[src/rtl/clause_array_ls_vs_list.sv]
// Per-bin SAT state store: clause array, variable-state list and level-state list,
// with combinational clause-satisfaction status derived from the stored contents.
module clause_array_ls_vs_list #(
  parameter int unsigned NUM_CLAUSES      = 8,
  parameter int unsigned NUM_VARS         = 8,
  parameter int unsigned NUM_LVLS         = 8,
  parameter int unsigned WIDTH_BIN_ID     = 15,
  parameter int unsigned WIDTH_LVL        = 16,
  parameter int unsigned WIDTH_VAR_STATES = 19,
  parameter int unsigned WIDTH_LVL_STATES = 16
) (
  input  logic                                 clk,
  input  logic                                 rst,
  input  logic [NUM_CLAUSES-1:0]               wr_carray_i,
  input  logic [NUM_VARS*2-1:0]                clause_i,
  input  logic [NUM_CLAUSES-1:0]               rd_carray_i,
  output logic [NUM_VARS*2-1:0]                clause_o,
  input  logic [NUM_VARS-1:0]                  wr_var_states,
  input  logic [WIDTH_VAR_STATES*NUM_VARS-1:0] vars_states_i,
  output logic [WIDTH_VAR_STATES*NUM_VARS-1:0] vars_states_o,
  input  logic [NUM_LVLS-1:0]                  wr_lvl_states,
  input  logic [WIDTH_LVL_STATES*NUM_LVLS-1:0] lvl_states_i,
  output logic [WIDTH_LVL_STATES*NUM_LVLS-1:0] lvl_states_o,
  output logic [NUM_CLAUSES-1:0]               c_is_sat_o,
  output logic                                 all_c_is_sat_o
);

  localparam int unsigned ClauseW = NUM_VARS * 2;
  localparam int unsigned VarsW   = WIDTH_VAR_STATES * NUM_VARS;
  localparam int unsigned LvlsW   = WIDTH_LVL_STATES * NUM_LVLS;

  logic [ClauseW-1:0] clause_q [NUM_CLAUSES];
  logic [ClauseW-1:0] clause_d [NUM_CLAUSES];
  logic [ClauseW-1:0] rd_data_q, rd_data_d;
  logic [VarsW-1:0]   vars_q, vars_d;
  logic [LvlsW-1:0]   lvls_q, lvls_d;

  // Clause rows: every selected row takes the same write data.
  always_comb begin
    for (int i = 0; i < NUM_CLAUSES; i++) begin
      clause_d[i] = clause_q[i];
      if (wr_carray_i[i]) begin
        clause_d[i] = clause_i;
      end
    end
  end

  // Read returns the pre-write contents since it is built from clause_q.
  always_comb begin
    rd_data_d = '0;
    for (int i = 0; i < NUM_CLAUSES; i++) begin
      if (rd_carray_i[i]) begin
        rd_data_d = rd_data_d | clause_q[i];
      end
    end
  end

  always_comb begin
    vars_d = vars_q;
    for (int j = 0; j < NUM_VARS; j++) begin
      if (wr_var_states[j]) begin
        vars_d[WIDTH_VAR_STATES*j +: WIDTH_VAR_STATES] =
          vars_states_i[WIDTH_VAR_STATES*j +: WIDTH_VAR_STATES];
      end
    end
  end

  always_comb begin
    lvls_d = lvls_q;
    for (int k = 0; k < NUM_LVLS; k++) begin
      if (wr_lvl_states[k]) begin
        lvls_d[WIDTH_LVL_STATES*k +: WIDTH_LVL_STATES] =
          lvl_states_i[WIDTH_LVL_STATES*k +: WIDTH_LVL_STATES];
      end
    end
  end

  always_ff @(posedge clk or negedge rst) begin
    if (!rst) begin
      for (int i = 0; i < NUM_CLAUSES; i++) begin
        clause_q[i] <= '0;
      end
      rd_data_q <= '0;
      vars_q    <= '0;
      lvls_q    <= '0;
    end else begin
      for (int i = 0; i < NUM_CLAUSES; i++) begin
        clause_q[i] <= clause_d[i];
      end
      rd_data_q <= rd_data_d;
      vars_q    <= vars_d;
      lvls_q    <= lvls_d;
    end
  end

  // A literal counts only when it is 01/10; it is true when it matches the variable value.
  always_comb begin
    logic [1:0] lit;
    logic [1:0] val;
    logic       has_lit;
    logic       lit_true;
    lit        = '0;
    val        = '0;
    c_is_sat_o = '0;
    for (int i = 0; i < NUM_CLAUSES; i++) begin
      has_lit  = 1'b0;
      lit_true = 1'b0;
      for (int j = 0; j < NUM_VARS; j++) begin
        lit = clause_q[i][2*j +: 2];
        val = vars_q[WIDTH_VAR_STATES*j + WIDTH_VAR_STATES - 2 +: 2];
        if (lit == 2'b01 || lit == 2'b10) begin
          has_lit = 1'b1;
          if (lit == val) begin
            lit_true = 1'b1;
          end
        end
      end
      c_is_sat_o[i] = !has_lit || lit_true;
    end
  end

  assign all_c_is_sat_o = &c_is_sat_o;
  assign clause_o       = rd_data_q;
  assign vars_states_o  = vars_q;
  assign lvl_states_o   = lvls_q;

endmodule

[config.mk]
export PLATFORM = asap7
export DESIGN_NAME = clause_array_ls_vs_list
export DESIGN_NICKNAME = d
export VERILOG_FILES = /design/src/rtl/clause_array_ls_vs_list.sv
export SDC_FILE = /design/constraint.sdc
export NUM_CORES = 1
export LEC_CHECK = 0
export ABC_AREA = 1
export BUFFER_PORTS_ARGS = -buffer_cell BUFx2_ASAP7_75t_R
export CORE_MARGIN = 1.2
export CORE_UTILIZATION = 46
export CORNER = WC
export DETAILED_ROUTE_END_ITERATION = 10
export PLACE_DENSITY = 0.72
export SLEW_MARGIN = 5
export SYNTH_ARGS = -nofsm -noshare
export SYNTH_HDL_FRONTEND = slang
export SYNTH_SLANG_ARGS = --single-unit
[constraint.sdc]
# times in ps, capacitances in fF
create_clock -name clk -period 470 [get_ports clk]
set_clock_uncertainty 20 [all_clocks]
set_input_delay 23.5 -clock clk [delete_from_list [all_inputs] [get_ports clk]]
set_output_delay 23.5 -clock clk [all_outputs]
set_load 10 [all_outputs]
==> flow_metrics.env, run 1 <==
export IMPL_grt_util_m2=0.296
export IMPL_fill_cells=2750
export IMPL_initial_utilization=0.464
export IMPL_cpPeakStageDelay_ps=125
export IMPL_vias=35570
export IMPL_hold_ws_ps=-26.4
export IMPL_yosys_warnings=1
export IMPL_crit_type="flip-flop to output port"
export IMPL_drive_above_1_share=0.501
export IMPL_ir_drop_uv=4980
export IMPL_p_total_w=0.00251
export IMPL_hold_viol_final=43
export IMPL_grt_pass1_wl_mm=15.2
export IMPL_antenna_cells=0
export IMPL_fin_tns_setup_ps=-1157
export IMPL_crit_path_frequent_cell="NAND2x1"
export IMPL_nets=5491
export IMPL_outcome="finished with violations"
export IMPL_power_density_mw_per_mm2=4750
export IMPL_rsz0062_at_grt="true"
export IMPL_crit_buf_inv=2
export IMPL_worstPathArrival_ps=580
export IMPL_grt_pass1_vias=27928
export IMPL_synth_xor_area_share=0.0321
export IMPL_die_y_microns=28.8
export IMPL_rows=97
export IMPL_place_gp_congestion=0.614
export IMPL_cp_top_family="simple AND/OR/NAND/NOR gates"
export IMPL_antenna_left=0
export IMPL_syn_to_final_growth_pct=65.3
export IMPL_cp_cell_sequence="INVx4 > NOR2x2 > NAND2x1 > NAND2x1 > NOR2x1 > NAND2x1 > NOR3x1 > NOR2x1 > NAND2x1 > NOR2x2 > BUFx6f"
export IMPL_syn_avg_cell_area_sq_um=0.136
export IMPL_maxCapViolations=0
export IMPL_setup_ws_ps=-153
export IMPL_critPathCaptureType="output port"
export IMPL_fp_dieW_microns=28.8
export IMPL_initialDrtViolationCount=865
export IMPL_synth_comb_area_leader="simple AND/OR/NAND/NOR gates"
export IMPL_path_depth=11
export IMPL_cp_max_fo=8
export IMPL_setup_worst_path_end="all_c_is_sat_o"
export IMPL_cts_root_buf="BUFx8"
export IMPL_io_pin_count=635
export IMPL_fmax_mhz=1600
export IMPL_drcViolationCount=0
export IMPL_wl_per_cell_microns=2.45
export IMPL_clock_path_buffers=3
export IMPL_ys_types=16
export IMPL_syn_inst=2360
export IMPL_reg2regPathDepth=6
export IMPL_die_area_sq_um=828
export IMPL_synth_ff_latch_count=424
export IMPL_startpoint_type="flip-flop"
export IMPL_grt_usage=0.144
export IMPL_path_clk_slew_ps=26
export IMPL_m3_usage=0.298
export IMPL_busiest_layer="M3"
export IMPL_cts_buffers_inserted=25
export IMPL_clkLatencyLatePin_ps=138
export IMPL_r2r_start="vars_states_o[113]"
export IMPL_p_leak_nw=5200
export IMPL_place_hpwl_mm=6.98
export IMPL_synth_fa_ha_area_frac=0
export IMPL_synthSimpleGateAreaFrac=0.246
export IMPL_synth_compound_area_frac=0.138
export IMPL_required_ps=427
export IMPL_cts_num_sinks=424
export IMPL_max_slew_margin=0.142
export IMPL_startpoint="vars_states_o[131]"
export IMPL_synth_area_sq_um=320
export IMPL_violations="hold timing, setup timing"
export IMPL_tightestPinTransition_ps=275
export IMPL_fin_util=0.768
export IMPL_crit_slowest_cell="DFFASRHQNx1"
export IMPL_vias_per_cell=6.56
export IMPL_io_buffers=634
export IMPL_fin_crit_ps=623
export IMPL_drt_total_wl_mm=13.3
export IMPL_grtUsagem4=0.0595
export IMPL_synth_seq_area_share=0.502
export IMPL_setup_viol=9
export IMPL_dp_slack_ps=-21.8
export IMPL_htree_levels=1
export IMPL_detail_route_first_pass_iterations=4
export IMPL_cts_tree="done"
export IMPL_rrSetupSlack_ps=118
export IMPL_hp_class="primary input to flip-flop"
export IMPL_period_share=1.33
export IMPL_grt_overflow=0
export IMPL_finalMaxSlewViolations=0
export IMPL_r2r_end="vars_states_o[113]"
export IMPL_core_area_sq_um=689
export IMPL_grt_max_degree=70
flip-flops by register name, indices dropped and copies added, names as in the netlist:
register       cells
vars_states_o    152
clause_q         128
lvl_states_o     128
clause_o          16
cell usage in the layout (no fill, tap or decap), drive strengths merged:
cell type / instances
XOR2: 64
NAND2: 226
DFFASRHQN: 424
INV: 440
CKINVDC: 1
BUF: 2474
AND2: 4
OR4: 16
NOR2: 625
NOR3: 8
TIEHI: 424
AO21: 408
AO22: 64
where the power goes:
part / switching, W / internal, W / total, W
combinational: 0.000591 / 0.000435 / 0.00103
sequential: 0.0000917 / 0.000751 / 0.000843
clock: 0.000306 / 0.000331 / 0.000637
total: 0.000988 / 0.00152 / 0.00251
per-stage QoR:
step / instance area (sq um) / std cells / hold WS (ps)
after floorplan: 338 / 2783 / -24.7
after global placement: 395 / 3703 / 36.1
after detailed placement: 395 / 3703 / 38.3
after CTS: 462 / 4503 / -111
after global routing: 529 / 5421 / -36.3
final: 529 / 5421 / -26.4
logic make-up after synthesis:
group                     after synthesis
and+or+nand+nor                       879
DFF                                   424
buffers and inverters                 520
other                                   1
xor gates and xnor gates               64
AOI/OAI and AO/OA                     472
layout make-up:
cell class / count / area, sq um / area share
Tie cell: 424 / 18.5 / 0.0351
Clock buffer: 35 / 9.24 / 0.0175
Timing Repair Buffer: 2439 / 179 / 0.339
Multi-Input combinational cell: 1415 / 133 / 0.252
Tap cell: 243 / 7.09 / 0.0134
Sequential cell: 424 / 161 / 0.304
Clock inverter: 9 / 1.04 / 0.00196
Inverter: 432 / 19.7 / 0.0372
tightest hold or removal path, stage by stage:
cell,delay (ps)
BUFx2,23
BUFx2,26
BUFx2,28
AO21x1,29
BUFx2,27
synth_stat cells:
master         n  area share
NOR2x1       608        0.17
DFFASRHQNx1  424        0.50
INVx1        416       0.057
AO21x1       408        0.11
NAND2x1      225       0.062
BUFx2         88       0.020
AO22x1        64       0.026
XOR2x2        64       0.032
NOR2x2        17      0.0077
OR4x1         16      0.0051
INVx4         15      0.0041
NOR3x1         8      0.0040
AND2x2         4      0.0011
INVx3          1     0.00023
NAND2x2        1     0.00046
TIEHIx1        1     0.00014
routing by layer:
layer / wire length, microns / vias to the layer above
M1: - / 12328
M2: 3510 / 18367
M3: 6550 / 4077
M4: 2250 / 782
M5: 944 / 14
M6: 12 / 2
M7: 5 / -
worst min path at each step:
stage	to	from	depth (start not counted)	slack, ps
6_report	vars_states_o[118]	vars_states_i[118]	5	-26
5_1_grt	vars_states_o[118]	vars_states_i[118]	5	-36
4_1_cts	vars_states_o[138]	vars_states_i[138]	2	-111
3_5_place_dp	vars_states_o[104]	rst	1	38
3_3_place_gp	vars_states_o[108]	rst	1	36
2_1_floorplan	clause_o[0]	rst	0	-25
repair_timing:
action / CTS / global route
endpoints found under the hold margin: 770 / 424
setup endpoints to repair: 9 / 9
hold buffers: 753 / 905
setup buffers: 3 / 16
pin swaps: 30 / 39
(Power assumes the default switching activity.)
==> run 2: changes to the inputs <==
--- a/config.mk
+++ b/config.mk
@@ -12,6 +12,7 @@
 export CORNER = WC
 export DETAILED_ROUTE_END_ITERATION = 10
 export PLACE_DENSITY = 0.72
+export RECOVER_POWER = 50
 export SLEW_MARGIN = 5
 export SYNTH_ARGS = -nofsm -noshare
 export SYNTH_HDL_FRONTEND = slang
==> constraint.sdc (replaced) <==
# times in ps, capacitances in fF
create_clock -name clk -period 470 [get_ports clk]
set_clock_uncertainty 20 [all_clocks]
set_input_delay 23.5 -clock clk [delete_from_list [all_inputs] [get_ports clk]]
set_output_delay 23.5 -clock clk [all_outputs]
set_load 0.5 [all_outputs]
==> flow_metrics.env, run 2 (synthesis gave the netlist of run 1 again) <==
export IMPL_htree_levels=1
export IMPL_nets=5358
export IMPL_drcViolationCount=0
export IMPL_grt_pass1_wl_mm=14.6
export IMPL_cts_tree="done"
export IMPL_crit_type="flip-flop to output port"
export IMPL_period_share=1.32
export IMPL_drive_above_1_share=0.488
export IMPL_worstPathArrival_ps=576
export IMPL_finalMaxSlewViolations=214
export IMPL_cts_buffers_inserted=25
export IMPL_maxCapViolations=0
export IMPL_antenna_cells=0
export IMPL_die_area_sq_um=828
export IMPL_ir_drop_uv=4050
export IMPL_die_y_microns=28.8
export IMPL_power_density_mw_per_mm2=4330
export IMPL_place_gp_congestion=0.610
export IMPL_core_area_sq_um=689
export IMPL_vias_per_cell=6.55
export IMPL_setup_viol=21
export IMPL_max_slew_margin=-0.404
export IMPL_path_clk_slew_ps=27
export IMPL_fin_crit_ps=619
export IMPL_clock_path_buffers=3
export IMPL_cts_root_buf="BUFx8"
export IMPL_drt_total_wl_mm=12.8
export IMPL_grt_pass1_vias=26892
export IMPL_cp_top_family="simple AND/OR/NAND/NOR gates"
export IMPL_fp_dieW_microns=28.8
export IMPL_startpoint_type="flip-flop"
export IMPL_place_hpwl_mm=6.86
export IMPL_wl_per_cell_microns=2.41
export IMPL_io_pin_count=635
export IMPL_cts_num_sinks=424
export IMPL_grt_usage=0.138
export IMPL_critPathCaptureType="output port"
export IMPL_vias=34653
export IMPL_initialDrtViolationCount=833
export IMPL_outcome="finished with violations"
export IMPL_dp_slack_ps=0.509
export IMPL_cp_max_fo=8
export IMPL_initial_utilization=0.464
export IMPL_rrSetupSlack_ps=140
export IMPL_grt_overflow=0
export IMPL_fmax_mhz=1620
export IMPL_cpPeakStageDelay_ps=121
export IMPL_crit_slowest_cell="DFFASRHQNx1"
export IMPL_detail_route_first_pass_iterations=4
export IMPL_fill_cells=2702
export IMPL_crit_path_frequent_cell="NAND2x1"
export IMPL_stdcell_area_sq_um=518
export IMPL_syn_to_final_growth_pct=61.9
export IMPL_rows=97
export IMPL_p_leak_nw=5050
export IMPL_hold_viol_final=79
export IMPL_io_buffers=634
export IMPL_layout_commonest_cell="BUFx2"
export IMPL_final_cell_mix="BUFx2 (2291), NOR2x1 (608), DFFASRHQNx1 (424), TIEHIx1 (424), INVx1 (409)"
export IMPL_hp_class="primary input to flip-flop"
export IMPL_dpl_instance_area_sq_um=389
export IMPL_crit_buf_inv=2
export IMPL_largest_reg_flops=152
export IMPL_cp_cell_sequence="INVx3 > NOR2x2 > NAND2x1 > NAND2x1 > NOR2x1 > NAND2x1 > NOR3x1 > NOR2x1 > NAND2x1 > NOR2x2 > BUFx3"
export IMPL_rsz0062_at_grt="true"
export IMPL_required_ps=427
export IMPL_regArea_sq_um=161
export IMPL_grt_max_degree=58
export IMPL_tightestPinTransition_ps=449
export IMPL_hold_ws_ps=-31.7
export IMPL_multi_input_area_sq_um=133
export IMPL_violations="hold timing, slew limit, setup timing"
export IMPL_antenna_left=0
export IMPL_setup_ws_ps=-149
export IMPL_clkLatencyLatePin_ps=141
==> run 2: final timing paths <==
check,from,to,cells past startpoint
hold / removal,lvl_states_i[122],lvl_states_o[122],5
hold reg to reg,clause_q[104],clause_q[104],2
setup reg to reg,vars_states_o[37],vars_states_o[37],5
setup / recovery,vars_states_o[17],all_c_is_sat_o,11
min in group asynchronous,rst,clause_q[98],6
max in group asynchronous,rst,clause_q[50],8
==> run 2: report_power, final <==
group | total [W] | switching (W) | internal [W] | leakage (nW)
sequential | 0.000844 | 0.0000925 | 0.000751 | 1020
combinational | 0.000763 | 0.000347 | 0.000412 | 3820
clock | 0.000636 | 0.000312 | 0.000324 | 209
total | 0.00224 | 0.000751 | 0.00149 | 5050
==> run 2: routing by layer <==
layer / up-vias / routed length (microns) / global-route usage / part of all wire
M7: - / 7 / 0 / 0.00055
M6: 4 / 5 / 0.00104 / 0.00039
M5: 12 / 802 / 0.0462 / 0.063
M4: 703 / 2060 / 0.0572 / 0.16
M3: 3899 / 6390 / 0.285 / 0.50
M2: 17971 / 3490 / 0.290 / 0.27
M1: 12064 / - / - / -
==> run 2: repair_timing <==
| action | in CTS | in global routing |
|---|---|---|
| gates cloned | 0 | 0 |
| setup buffers | 9 | 9 |
| pin swaps | 29 | 25 |
| setup endpoints to repair | 9 | 9 |
| hold buffers | 735 | 883 |
| endpoints found under the hold margin | 773 | 424 |
==> run 2: cell type report <==
class | count | area share
tie | 424 | 0.0358
sequential | 424 | 0.310
tap | 243 | 0.0137
clock buffer | 35 | 0.0174
inverter | 432 | 0.0380
multi-input combinational | 1415 | 0.257
clock inverter | 11 | 0.00197
timing repair buffer | 2306 | 0.326
==> run 2: tightest hold or removal path, delay by kind of cell <==
family                 cells  cell delay (ps)
AOI/OAI and AO/OA          1               30
buffers and inverters      4              105
==> run 2: metrics by stage <==
| stage | TNS, ps | hold WS (ps) | power, W | std cells | util |
|---|---|---|---|---|---|
| CTS | -1143 | -113 | 0.00207 | 4402 | 0.658 |
| global route | -1994 | -37.9 | 0.00229 | 5290 | 0.752 |
| floorplan | 0 | -24.7 | 0.00115 | 2783 | - |
| finish | -1175 | -31.7 | 0.00224 | 5290 | 0.752 |
| detailed placement | 0 | 33.1 | 0.00134 | 3613 | 0.564 |
| global placement | 0 | 32.0 | 0.00134 | 3613 | 0.564 |
==> run 3: changes to the inputs <==
--- a/config.mk
+++ b/config.mk
@@ -6,7 +6,7 @@
 export NUM_CORES = 1
 export LEC_CHECK = 0
 export ABC_AREA = 1
-export BUFFER_PORTS_ARGS = -buffer_cell BUFx2_ASAP7_75t_R
+export BUFFER_PORTS_ARGS = -buffer_cell BUFx4_ASAP7_75t_R
 export CORE_MARGIN = 1.2
 export CORE_UTILIZATION = 46
 export CORNER = WC
==> flow_metrics.env, run 3 (synthesis gave the netlist of run 1 again) <==
export IMPL_outcome="finished with violations"
export IMPL_violations="slew limit, setup timing"
export IMPL_core_area_sq_um=689
export IMPL_initial_utilization=0.464
export IMPL_startpoint_type="flip-flop"
export IMPL_antenna_cells=0
export IMPL_largest_reg_flops=152
export IMPL_grt_overflow=0
export IMPL_drive_above_1_share=0.478
export IMPL_vias_per_cell=6.55
export IMPL_m3_usage=0.290
export IMPL_fill_cells=2698
export IMPL_tightestPinTransition_ps=521
export IMPL_busiest_layer="M2"
export IMPL_ir_drop_uv=3300
export IMPL_detail_route_first_pass_iterations=4
export IMPL_cts_root_buf="BUFx8"
export IMPL_r2r_end="vars_states_o[18]"
export IMPL_multi_input_area_sq_um=133
export IMPL_grtUsagem4=0.0624
export IMPL_io_buffers=634
export IMPL_cts_buffers_inserted=25
export IMPL_cts_num_sinks=424
export IMPL_min_to="clause_q[28]"
export IMPL_setup_viol=56
export IMPL_place_gp_congestion=0.598
export IMPL_grt_max_degree=72
export IMPL_grt_util_m2=0.293
export IMPL_wl_per_cell_microns=2.43
export IMPL_r2r_start="vars_states_o[18]"
export IMPL_hold_ws_ps=1.14
export IMPL_rows=97
export IMPL_hp_start="clause_i[12]"
export IMPL_vias=34031
export IMPL_io_pin_count=635
export IMPL_path_clk_slew_ps=26
export IMPL_fmax_mhz=1600
export IMPL_max_slew_margin=-0.628
export IMPL_regArea_sq_um=161
export IMPL_worstPathArrival_ps=581
export IMPL_p_leak_nw=5450
export IMPL_die_area_sq_um=828
export IMPL_final_cell_mix="BUFx2 (1563), BUFx4 (622), NOR2x1 (608)"
export IMPL_cp_max_fo=8
export IMPL_period_share=1.33
export IMPL_rsz0062_at_grt="true"
export IMPL_hp_class="primary input to flip-flop"
export IMPL_nets=5260
export IMPL_reg2regPathDepth=6
export IMPL_syn_to_final_growth_pct=65.5
export IMPL_fp_dieW_microns=28.8
export IMPL_rrSetupSlack_ps=120
export IMPL_required_ps=427
export IMPL_maxCapViolations=0
export IMPL_critPathCaptureType="output port"
export IMPL_initialDrtViolationCount=656
export IMPL_hold_viol_final=0
export IMPL_grt_pass1_vias=26951
export IMPL_grt_pass1_wl_mm=14.9
export IMPL_drcViolationCount=0
export IMPL_cts_tree="done"
export IMPL_finalMaxSlewViolations=128
export IMPL_setup_ws_ps=-155
export IMPL_place_hpwl_mm=6.93
export IMPL_clkLatencyLatePin_ps=148
export IMPL_htree_levels=1
export IMPL_die_y_microns=28.8
export IMPL_grt_usage=0.141
export IMPL_clock_path_buffers=3
export IMPL_drt_total_wl_mm=12.6
export IMPL_whs_path_depth=5
export IMPL_fin_util=0.769
export IMPL_crit_type="flip-flop to output port"
export IMPL_fin_crit_ps=625
export IMPL_power_density_mw_per_mm2=4340
export IMPL_antenna_left=0
export IMPL_layout_commonest_cell="BUFx2"
## run 3: cell count changes in the layout (fill, tap and decap cells not counted), moves of 2 or more
| cell | delta |
|---|---|
| BUFx2 | -728 |
| BUFx3 | -2 |
| BUFx4 | +622 |
| BUFx6f | +4 |
| INVx3 | -2 |
| INVx4 | +2 |
| INVx5 | +3 |
## run 3: worst max path at each step
stage                                   from              to  slack (ps)  cells past startpoint
final                     vars_states_o[132]  all_c_is_sat_o        -155                     11
after global routing      vars_states_o[131]  all_c_is_sat_o        -173                     11
after CTS                 vars_states_o[112]  all_c_is_sat_o        -148                     11
after detailed placement   vars_states_o[17]  all_c_is_sat_o          -5                     11
after global placement    vars_states_o[131]  all_c_is_sat_o         0.9                     11
after floorplan            vars_states_o[74]  all_c_is_sat_o          68                     10
## run 3: power by group
group / switching [W] / leakage [nW] / total [W] / internal [W]
clock network: 0.000314 / 213 / 0.000640 / 0.000326
registers: 0.0000908 / 1020 / 0.000843 / 0.000751
logic: 0.000346 / 4220 / 0.000813 / 0.000463
total: 0.000751 / 5450 / 0.00230 / 0.00154
## run 3: per-layer routing
layer / up-vias / wire (microns) / share of wire
M6: 4 / 12 / 0.00095
M5: 16 / 772 / 0.061
M2: 17722 / 3530 / 0.28
M7: - / 4 / 0.00032
M1: 11868 / - / -
M4: 704 / 1950 / 0.15
M3: 3717 / 6370 / 0.50
## run 3: layout make-up
type	instances	share of cell area
multi-input combinational	1415	0.252
inverter	432	0.0371
clock inverter	14	0.00242
tie	424	0.0350
sequential	424	0.304
timing repair buffer	2208	0.340
clock buffer	32	0.0168
tap	243	0.0134
## run 3: through the flow
step	setup WS, ps	instance area, sq um	TNS (ps)	cells	total power, W
3_5_place_dp	-5.26	409	-5.26	3645	0.00141
4_1_cts	-148	475	-1127	4447	0.00214
6_report	-155	530	-1881	5192	0.00230
3_3_place_gp	0.898	409	0	3645	0.00140
2_1_floorplan	68.4	338	0	2783	0.00115
5_1_grt	-173	530	-4673	5192	0.00235
## run 3: worst max-delay path, stage by stage, from the launching register on
cell and delay, ps:
DFFASRHQNx1 126, INVx4 25, NOR2x2 39, NAND2x1 39, NAND2x1 21, NOR2x1 22
NAND2x1 21, NOR3x1 29, NOR2x1 26, NAND2x1 29, NOR2x2 24, BUFx6f 28
## run 3: timing repair
action                                  in CTS  in global routing
hold endpoints to repair                   848                424
pin swaps                                   94                 45
hold buffers                               743                737
endpoints found under the setup margin       9                  9
setup buffers                               13                 10
